### config.mk
export PLATFORM = asap7
export DESIGN_NAME = store_unit_flat
export DESIGN_NICKNAME = d
export VERILOG_FILES = /design/src/rtl/store_unit_if.sv /design/src/rtl/store_unit.sv /design/src/flat_wrapper.sv
export SDC_FILE = /design/constraint.sdc
export NUM_CORES = 1
export LEC_CHECK = 0
export ABC_AREA = 1
export BUFFER_PORTS_ARGS = -buffer_cell BUFx2_ASAP7_75t_R
export CAP_MARGIN = 10
export CORE_ASPECT_RATIO = 0.75
export CORE_MARGIN = 1
export CORE_UTILIZATION = 55
export CORNER = TC
export DETAILED_ROUTE_END_ITERATION = 16
export PLACE_DENSITY = 0.78
export SYNTH_ARGS = -nofsm -noshare
export SYNTH_HDL_FRONTEND = slang
export SYNTH_SLANG_ARGS = --single-unit
### constraint.sdc
# times in ps, capacitances in fF
create_clock -name clk -period 610 [get_ports clk]
set_clock_uncertainty 10 [all_clocks]
set_input_delay 152.5 -clock clk [delete_from_list [all_inputs] [get_ports clk]]
set_output_delay 152.5 -clock clk [all_outputs]
set_load 5 [all_outputs]
### src/rtl/store_unit_if.sv
// Bundles the MEM-stage store port and the data-memory write port of store_unit.
// The slave side is the store unit; the master side is the core plus memory.
interface store_unit_if #(
    parameter int DEPTH = 2
);
    localparam int CNT_W = $clog2(DEPTH) + 1;

    logic             st_valid;
    logic [1:0]       st_type;
    logic [31:0]      st_addr;
    logic [31:0]      st_data;
    logic             st_ready;
    logic             st_misalign;
    logic             mem_req;
    logic [31:0]      mem_addr;
    logic [31:0]      mem_wdata;
    logic [3:0]       mem_wstrb;
    logic             mem_ack;
    logic [CNT_W-1:0] buf_count;
    logic             buf_empty;

    modport master (
        output st_valid, st_type, st_addr, st_data, mem_ack,
        input  st_ready, st_misalign, mem_req, mem_addr, mem_wdata, mem_wstrb,
               buf_count, buf_empty
    );

    modport slave (
        input  st_valid, st_type, st_addr, st_data, mem_ack,
        output st_ready, st_misalign, mem_req, mem_addr, mem_wdata, mem_wstrb,
               buf_count, buf_empty
    );
endinterface

### src/rtl/store_unit.sv
// Formats SB/SH/SW stores into word-aligned data plus byte strobes, queues them
// in a small FIFO store buffer and drains them to memory over req/ack.
module store_unit #(
    parameter int DEPTH = 2
) (
    input  logic         clk,
    input  logic         rst,
    store_unit_if.slave  bus
);
    localparam int CNT_W = $clog2(DEPTH) + 1;
    localparam int IDX_W = $clog2(DEPTH);

    logic [CNT_W-1:0] wr_ptr_reg;
    logic [CNT_W-1:0] rd_ptr_reg;
    logic [29:0]      addr_mem [DEPTH];
    logic [31:0]      data_mem [DEPTH];
    logic [3:0]       strb_mem [DEPTH];

    logic [IDX_W-1:0] wr_idx;
    logic [IDX_W-1:0] rd_idx;
    logic             full;
    logic             empty;
    logic             bad_align;
    logic [31:0]      fmt_wdata;
    logic [3:0]       fmt_strb;
    logic             push;
    logic             pop;

    assign wr_idx = wr_ptr_reg[IDX_W-1:0];
    assign rd_idx = rd_ptr_reg[IDX_W-1:0];
    assign full   = (wr_ptr_reg[CNT_W-1] != rd_ptr_reg[CNT_W-1]) && (wr_idx == rd_idx);
    assign empty  = (wr_ptr_reg == rd_ptr_reg);

    always_comb begin
        fmt_wdata = bus.st_data;
        fmt_strb  = 4'b1111;
        bad_align = 1'b0;
        case (bus.st_type)
            2'b00: begin
                fmt_wdata = {4{bus.st_data[7:0]}};
                fmt_strb  = 4'b0001 << bus.st_addr[1:0];
            end
            2'b01: begin
                fmt_wdata = {2{bus.st_data[15:0]}};
                fmt_strb  = bus.st_addr[1] ? 4'b1100 : 4'b0011;
                bad_align = bus.st_addr[0];
            end
            2'b10:   bad_align = (bus.st_addr[1:0] != 2'b00);
            default: bad_align = 1'b1;
        endcase
    end

    assign bus.st_misalign = bus.st_valid && bad_align;
    assign bus.st_ready    = !full;
    // full comes from registered pointers, so a same-cycle pop never frees a slot early
    assign push = bus.st_valid && !full && !bad_align;
    assign pop  = !empty && bus.mem_ack;

    generate
        for (genvar gi = 0; gi < DEPTH; gi++) begin : g_entry
            always_ff @(posedge clk) begin
                if (push && (wr_idx == IDX_W'(gi))) begin
                    addr_mem[gi] <= bus.st_addr[31:2];
                    data_mem[gi] <= fmt_wdata;
                    strb_mem[gi] <= fmt_strb;
                end
            end
        end
    endgenerate

    always_ff @(posedge clk or posedge rst) begin
        if (rst) begin
            wr_ptr_reg <= '0;
            rd_ptr_reg <= '0;
        end else begin
            if (push) wr_ptr_reg <= wr_ptr_reg + 1'b1;
            if (pop)  rd_ptr_reg <= rd_ptr_reg + 1'b1;
        end
    end

    assign bus.mem_req   = !empty;
    assign bus.mem_addr  = empty ? 32'h0 : {addr_mem[rd_idx], 2'b00};
    assign bus.mem_wdata = empty ? 32'h0 : data_mem[rd_idx];
    assign bus.mem_wstrb = empty ? 4'h0  : strb_mem[rd_idx];
    assign bus.buf_count = wr_ptr_reg - rd_ptr_reg;
    assign bus.buf_empty = empty;
endmodule

### src/flat_wrapper.sv
// flat-port wrapper written by rule: the top's interface ports become plain ports
module store_unit_flat 
#(
    parameter int DEPTH = 2
)
  (clk, rst, bus_st_valid, bus_st_type, bus_st_addr, bus_st_data, bus_mem_ack, bus_st_ready, bus_st_misalign, bus_mem_req, bus_mem_addr, bus_mem_wdata, bus_mem_wstrb, bus_buf_count, bus_buf_empty);
  store_unit_if #(.DEPTH(DEPTH)) bus_i ();
  input  logic clk;
  input  logic rst;
  input wire logic [$bits(bus_i.st_valid)-1:0] bus_st_valid;
  input wire logic [$bits(bus_i.st_type)-1:0] bus_st_type;
  input wire logic [$bits(bus_i.st_addr)-1:0] bus_st_addr;
  input wire logic [$bits(bus_i.st_data)-1:0] bus_st_data;
  input wire logic [$bits(bus_i.mem_ack)-1:0] bus_mem_ack;
  output wire logic [$bits(bus_i.st_ready)-1:0] bus_st_ready;
  output wire logic [$bits(bus_i.st_misalign)-1:0] bus_st_misalign;
  output wire logic [$bits(bus_i.mem_req)-1:0] bus_mem_req;
  output wire logic [$bits(bus_i.mem_addr)-1:0] bus_mem_addr;
  output wire logic [$bits(bus_i.mem_wdata)-1:0] bus_mem_wdata;
  output wire logic [$bits(bus_i.mem_wstrb)-1:0] bus_mem_wstrb;
  output wire logic [$bits(bus_i.buf_count)-1:0] bus_buf_count;
  output wire logic [$bits(bus_i.buf_empty)-1:0] bus_buf_empty;
  assign bus_i.st_valid = bus_st_valid;
  assign bus_i.st_type = bus_st_type;
  assign bus_i.st_addr = bus_st_addr;
  assign bus_i.st_data = bus_st_data;
  assign bus_i.mem_ack = bus_mem_ack;
  assign bus_st_ready = bus_i.st_ready;
  assign bus_st_misalign = bus_i.st_misalign;
  assign bus_mem_req = bus_i.mem_req;
  assign bus_mem_addr = bus_i.mem_addr;
  assign bus_mem_wdata = bus_i.mem_wdata;
  assign bus_mem_wstrb = bus_i.mem_wstrb;
  assign bus_buf_count = bus_i.buf_count;
  assign bus_buf_empty = bus_i.buf_empty;
  store_unit #(.DEPTH(DEPTH)) u_core (.clk(clk), .rst(rst), .bus(bus_i));
endmodule
# Word-level counts from Yosys, hierarchy flattened
# Memories as Yosys holds them, arrays and structs flattened.
# Index checks and enable logic that the tools add are counted.
# op_classes
add_sub_neg	3
n_lt_le_gt_ge	0
multipliers	0
shifts	1
n_mux	20
n_div	0
bitwise_logic	1
n_reduce_logical	15
n_eq_ne	5
# ops
op	count
32-bit two-way mux	3
32-bit one-hot mux with 2 select lines	1
32-bit OR reduction	1
30-bit two-way mux	1
30-bit OR reduction	1
4-bit two-way mux	3
1-bit two-way mux	10
4-bit one-hot mux with 2 select lines	1
1-bit logical AND	7
2-bit by 1-bit adder with 2-bit output (second input constant)	2
4-bit OR reduction	1
1-bit by 2-bit left shift with 4-bit output (first input constant)	1
1-bit logical NOT	3
1-bit one-hot mux with 3 select lines	1
2-bit by 1-bit equality test with 1-bit output (second input constant)	1
2-bit equality test	1
2-bit equality test (second input constant)	1
2-bit logical NOT	1
2-bit nonzero test	1
2-bit subtractor	1
1-bit equality test	1
1-bit inequality test	1
1-bit NOT	1
# totals
inputBits	70
ramBits	132
mem_count	3
latchBits	0
reg_bits	4
output_inout_bits	74
rom_bits	0
# mem_list
memory	depth	word_bits	read_ports	rd_clocked_by_memory_dff	wr	line	rtl
u_core.data_mem	2	32	1	0	1	store_unit.sv:16	logic [31:0] data_mem [DEPTH];
u_core.addr_mem	2	30	1	0	1	store_unit.sv:15	logic [29:0] addr_mem [DEPTH];
u_core.strb_mem	2	4	1	0	1	store_unit.sv:17	logic [3:0] strb_mem [DEPTH];

# Longest topological paths before layout
# Gate-level depths: netlist of the first run.
# logic_depth
word_depth	10
ltp_mapped	9

# Least setup slack after synthesis of the first run
# OpenSTA, ideal clock, no wires.
# synth_timing
kind	reg2out
from	reg u_core.rd_ptr_reg[0]
to	out bus_mem_addr[10]
stages_incl_launch_ff	9
arrival_ps	275.5
n_path_buf	3
t_required_ps	447.5
path_slack_ps	172.0
cell_sequence	DFFASRHQNx1 -> BUFx3 -> XNOR2x1 -> INVx2 -> NOR2x1 -> INVx2 -> BUFx3 -> BUFx3 -> AND2x2
# synth_between
elab_chain_len	2
elab_cells_between_ends	3
classes_between	1 x eq/ne; 1 x mux; 1 x memory
# synth_lines
item	line	rtl
from (decl)	store_unit.sv:14	logic [CNT_W-1:0] rd_ptr_reg;
from (signal assigned)	store_unit.sv:77	if (pop) rd_ptr_reg <= rd_ptr_reg + 1'b1;
2-bit equality test	store_unit.sv:32	assign empty = (wr_ptr_reg == rd_ptr_reg);
named net bus_buf_empty	flat_wrapper.sv:22	output wire logic [$bits(bus_i.buf_empty)-1:0] bus_buf_empty;
32-bit two-way mux	store_unit.sv:82	assign bus.mem_addr = empty ? 32'h0 : {addr_mem[rd_idx], 2'b00};
to (decl)	flat_wrapper.sv:18	output wire logic [$bits(bus_i.mem_addr)-1:0] bus_mem_addr;
# The timed path passes the listed nets, and every way through them passes these cells.

# Final worst setup path of the first run
# layout_timing
from	reg u_core.rd_ptr_reg[0]
to	out bus_mem_wdata[21]
# layout_between
elab_chain_len	2
elab_cells_between_ends	3
classes_between	1 x eq/ne; 1 x mux; 1 x memory
# layout_lines
item	line	rtl
memory read 2 x 32 bit or 2-bit equality test (tied branches)	-	
32-bit two-way mux (*)	store_unit.sv:83	assign bus.mem_wdata = empty ? 32'h0 : data_mem[rd_idx];
to (decl)	flat_wrapper.sv:19	output wire logic [$bits(bus_i.mem_wdata)-1:0] bus_mem_wdata;
# Mark *: on every way between the ends. The rest lies on a longest branch, timed or not.

==> impl_metrics.ini, run 1 <==
[clocking]
clock_latency_ps = 84
postCtsSetupBuffers = 0
h-tree-depth = 4
clockRootBuffer = BUFx4
clk_path_buf_depth = 2
post_cts_resized = 0
cts_tree = built
cts_hold_buf = 0
cts_sinks = 136
numCtsBuffers = 17
cts.clk_slew.worst_paths_ps = 18

[route]
routed_via_density = 6.732
ant_nets = 0
drcViolationCount = 0
vias = 8429
wl_per_cell_um = 1.805
dr.pass1.iters = 4
drt_iter0_markers = 145
wirelength_mm = 2.260

[layout]
top_regs = u_core.data_mem: 64 flops, u_core.addr_mem: 60 flops, u_core.strb_mem: 8 flops
largest_reg_flops = 64
fin_cells = 1252
diodes = 0
fin_nets = 1213
nFillCells = 1243
drive_gt1_share_pct = 23.88
syn_to_final_growth_pct = 11.09
regMostFlops = u_core.data_mem

[power]
internal_power_mw = 1.110
switching_share_pct = 47.38
p_switching_mw = 0.9996
seq_power_share_pct = 26.3
p_clk_share_pct = 13.7
vdd_ir_drop_max_mv = 5.539
combPwrFrac_pct = 60.0
p_leak_nw = 109.4
p_per_area_mw_per_mm2 = 14820

[sta]
finalCriticalPeriod_ps = 646.3
setup_viol = 26
setup_tns_ps = -608.9
min_period_over_period_pct = 106.0
rsz0062_at_grt = no
worst_pin_slew_ps = 730.3
slew_headroom_pct = -128.2
setup_ws_ps = -36.35
hold_viol = 0
fmax_mhz = 1547
drv_slew = 255

[synth]
synth.yosys.seq_area_share_pct = 31.21
synth_top_area_cell = DFFHQNx1
syn_area_um2 = 128.2
synth_top_cell_area_share_pct = 30.03
synth_common_cells = NAND2x1 (152), INVx1 (147), OAI21x1 (141), DFFHQNx1 (132), NAND3x1 (132)
synthDistinctLibCells = 24
synth_most_common_cell = NAND2x1
syn-instance-count = 1055
synth_warnings = 1
ys.flop_type = DFFHQNx1
async_flop_share_pct = 2.941
synth.area.top_cells = DFFHQNx1 (30%), NAND3x1 (17%), OAI21x1 (13%), NAND2x1 (10%), AO21x1 (5.5%)
syn_area_per_cell_um2 = 0.1215
ys_ff_latch = 136

[grt]
grt-ovfl-total = 0
grt_pass1_wl_mm = 3.643
grt_use_total_pct = 9.380
grt_max_degree = 136
grt_pass1_vias = 7816

[worst_setup_path]
cpMaxStageDelayCell = DFFASRHQNx1
crit_required_ps = 448
r2r_slack_ps = 109
cp-start-kind = flop
critPathMaxStageDelay_ps = 69
worstSetupPathType = reg -> out
crit_chain = BUFx6f, NOR2x1, AO21x1, AND2x2, BUFx2
critPathMaxFanout = 135
endpoint_kind = primary output
arrival_ps = 484

[status]
status = finished with violations
violations = max-slew violations, negative setup slack

[place]
hpwl_mm = 1.463
dp.cells = 1219
globalplace.congestion = 0.5285
io_buffers = 141

[floorplan]
fp.dieH_um = 15.22
core_area_um2 = 227.4
io_pins = 144
core.rowCount = 48
die_w_um = 19.63
start_util_pct = 56.36
dieArea_um2 = 298.8

[worst_hold_path]
hp-class = reg -> reg

[run]
maxCapViolations = 0
==> path summary, 6_finish.rpt <==
kind,cells after the start,start,endpoint
min,3,u_core.data_mem[0][25],u_core.data_mem[0][25]
max in group asynchronous,2,rst,u_core.wr_ptr_reg[1]
max reg2reg,3,u_core.wr_ptr_reg[0],u_core.data_mem[0][30]
min reg2reg,3,u_core.data_mem[0][25],u_core.data_mem[0][25]
min in group asynchronous,2,rst,u_core.wr_ptr_reg[0]
max,5,u_core.rd_ptr_reg[0],bus_mem_wdata[21]
==> placed cells by master, fill, tap and decap left out, types with 3 or more instances in the layout <==
cell / synthesis / routed
NAND2x1: 152 / 152
INVx1: 147 / 146
OAI21x1: 141 / 141
BUFx2: 56 / 141
NAND3x1: 132 / 132
DFFHQNx1: 132 / 132
AO21x1: 81 / 81
AND2x2: 79 / 79
NOR2x1: 74 / 74
BUFx10: 0 / 20
AOI21x1: 8 / 8
XOR2x2: 5 / 5
INVx6: 0 / 4
BUFx3: 25 / 4
DFFASRHQNx1: 4 / 4
TIEHIx1: 1 / 4
BUFx24: 0 / 3
CKINVDCx5p33: 0 / 3
INVx5: 0 / 3
==> critical path: cells and delay by family (launching register included) <==
family | cells | cell delay [ps]
AND/OR/NAND/NOR | 2 | 79
AO/OA/AOI/OAI | 1 | 32
buffers and inverters | 2 | 82
flip-flops | 1 | 69
==> logic make-up (layout without fill, tap and decap cells) <==
group	Yosys count	count (layout)	share of synthesized area, %
other cells	2	6	0.06824
xor+xnor	7	7	0.8872
simple gates	440	440	37.59
flops	136	136	31.21
buf+inv	236	333	10.77
compound gates	234	234	19.47
==> layout make-up <==
cell class              count  area [um2]  area share, %
clock buffers              21       4.476          3.143
flip-flops and latches    136       40.01          28.09
clock inverters            11       1.808          1.270
well taps                  96       2.799          1.966
inverters                 149       6.590          4.628
tie cells                   6      0.2624         0.1843
multi-input cells         681       74.29          52.17
repair buffers            152       12.17          8.549
==> layer usage <==
layer	vias up	GRT usage [%]	wire [um]
M7	-	0	0
M6	0	0	0
M5	0	2.991	101
M4	106	3.274	180
M3	376	17.03	1037
M2	4471	22.71	939
M1	3476	-	-
==> metrics by stage <==
| stage | cell area [um2] | utilization [%] | power [mW] | setup slack [ps] | hold WS (ps) |
|---|---|---|---|---|---|
| 4_1_cts | 142.0 | 62.42 | 2.107 | 56.25 | 51.56 |
| 6_report | 142.4 | 62.61 | 2.110 | -36.35 | 51.15 |
| 2_1_floorplan | 128.4 | - | 1.652 | 172.0 | 50.08 |
| 3_5_place_dp | 135.7 | 59.65 | 1.819 | 148.6 | 51.30 |
| 3_3_place_gp | 135.7 | 59.65 | 1.811 | 153.1 | 50.83 |
| 5_1_grt | 142.4 | 62.61 | 2.181 | 27.62 | 53.05 |
==> power groups by stage <==
stage / combinational (mW) / clock [mW] / sequential (mW)
after floorplan: 1.10 / 0 / 0.557
after global placement: 1.25 / 0 / 0.564
after detailed placement: 1.25 / 0 / 0.565
after CTS: 1.26 / 0.293 / 0.555
after global routing: 1.32 / 0.302 / 0.561
final: 1.27 / 0.290 / 0.554
Power figures use the tool's default switching activity.
==> run 2: changes to the inputs <==
==> constraint.sdc (replaced) <==
# times in ps, capacitances in fF
create_clock -name clk -period 610 [get_ports clk]
set_clock_uncertainty 10 [all_clocks]
set_input_delay 152.5 -clock clk [delete_from_list [all_inputs] [get_ports clk]]
set_output_delay 152.5 -clock clk [all_outputs]
set_load 10 [all_outputs]
==> impl_metrics.ini, run 2 (synthesis gave the netlist of run 1 again) <==
[worst_setup_path]
crit_required_ps = 448
crit_family = buffers and inverters
worstRegToRegCells = 5
critPathMaxStageDelay_ps = 88
critPathMaxFanout = 135
cpMaxStageDelayCell = BUFx6f
cp-start-kind = flop
r2r_slack_ps = 192
endpoint_kind = primary output
r2r-start = u_core.wr_ptr_reg[0]
r2r_end = u_core.data_mem[1][5]
crit_chain = BUFx6f, NOR2x1, AO21x1, AND2x2, BUFx2
worst-path-buf-inv = 2
worstSetupPathType = reg -> out
arrival_ps = 413

[power]
switching_share_pct = 51.38
power.total_mw = 2.359
p_clk_share_pct = 14.1
vdd_ir_drop_max_mv = 9.310
internal_power_mw = 1.147
p_per_area_mw_per_mm2 = 16520
p_leak_nw = 111.6
combPwrFrac_pct = 62.4
p_switching_mw = 1.212
seq_power_share_pct = 23.6

[sta]
rsz0062_at_grt = no
fmax_mhz = 1738
min_period_over_period_pct = 94.33
setup_viol = 0
worst_pin_slew_ps = 339.3
finalCriticalPeriod_ps = 575.4
setup_tns_ps = 0
slew_headroom_pct = -6.016
hold_viol = 0
setup_ws_ps = 34.56
drv_slew = 38

[clocking]
cts_hold_buf = 0
cts.clk_slew.worst_paths_ps = 16
h-tree-depth = 4
clk_path_buf_depth = 2
numCtsBuffers = 17
clock_latency_ps = 85
cts_sinks = 136
postCtsSetupBuffers = 0
cts_tree = built
post_cts_resized = 0
clockRootBuffer = BUFx4

[route]
drt_iter0_markers = 216
wl_per_cell_um = 1.841
routed_via_density = 6.777
vias = 8491
ant_nets = 0
drcViolationCount = 0
dr.pass1.iters = 3
wirelength_mm = 2.307

[layout]
mostFrequentLayoutCell = NAND2x1
fin_cells = 1253
drive_gt1_share_pct = 23.94
final_cell_mix = NAND2x1 (152), INVx1 (146), BUFx2 (143), OAI21x1 (141)
fin_util_pct = 62.79
largest_reg_flops = 64
diodes = 0
fin_nets = 1214
top_regs = u_core.data_mem: 64 flops, u_core.addr_mem: 60 flops, u_core.strb_mem: 8 flops
syn_to_final_growth_pct = 11.42
regMostFlops = u_core.data_mem

[status]
violations = max-slew violations
status = finished with violations

[place]
preCtsSetupSlack_ps = 142.9
hpwl_mm = 1.531
io_buffers = 141
dp.cells = 1221
globalplace.congestion = 0.5412

[run]
maxCapViolations = 0

[floorplan]
core.rowCount = 48
fp.dieH_um = 15.22
start_util_pct = 56.36
dieArea_um2 = 298.8
io_pins = 144
die_w_um = 19.63
core_area_um2 = 227.4

[worst_hold_path]
hold_path_end = u_core.addr_mem[0][19]
worstHoldStart = u_core.addr_mem[0][19]
min_path_cells = 3
hp-class = reg -> reg

[grt]
grt_pass1_vias = 7868
grt_use_total_pct = 9.608
grt-ovfl-total = 0
grt_pass1_wl_mm = 3.743
grt_max_degree = 136
## run 2: routing by layer
metal,routed length [um],global-route usage [%]
M2,948,23.18
M3,1081,17.81
M4,176,2.830
M5,101,3.215
M6,0,0
M7,0,0
## run 2: stage by stage
step	hold slack, ps	area, um2
after detailed placement	51.50	136.2
after global placement	50.92	136.2
after floorplan	50.08	128.4
after CTS	51.74	142.8
final	51.31	142.8
after global routing	52.91	142.8
## run 2: worst max path at each step
stage,start,endpoint,slack (ps),cells past startpoint
after floorplan,u_core.rd_ptr_reg[0],bus_mem_addr[22],112,7
after global placement,u_core.rd_ptr_reg[0],bus_mem_wdata[6],138,5
after detailed placement,u_core.rd_ptr_reg[0],bus_mem_wdata[7],143,5
after CTS,u_core.rd_ptr_reg[0],bus_mem_wdata[7],48,5
after global routing,u_core.rd_ptr_reg[0],bus_mem_addr[9],19,5
final,u_core.rd_ptr_reg[0],bus_mem_wdata[7],35,5
## run 2: worst register-to-register path, stage by stage (launching register included)
cell         delay [ps]
DFFASRHQNx1          68
BUFx10               78
INVx4                24
BUFx10               53
NAND3x1             160
NAND2x1              14
## run 2: power by group through the flow
stage | registers [mW] | logic (mW) | clock network [mW]
floorplan | 0.557 | 1.32 | 0
global placement | 0.565 | 1.47 | 0
detailed placement | 0.566 | 1.48 | 0
CTS | 0.556 | 1.48 | 0.335
global route | 0.562 | 1.53 | 0.344
finish | 0.556 | 1.47 | 0.332
## run 2: final cells by class
type | count | area (um2)
timing repair buffer | 153 | 12.26
clock buffer | 25 | 5.905
clock inverter | 7 | 0.7144
tap | 96 | 2.799
sequential | 136 | 40.01
fill | 1264 | 84.62
tie | 6 | 0.2624
inverter | 149 | 6.590
multi-input combinational | 681 | 74.29
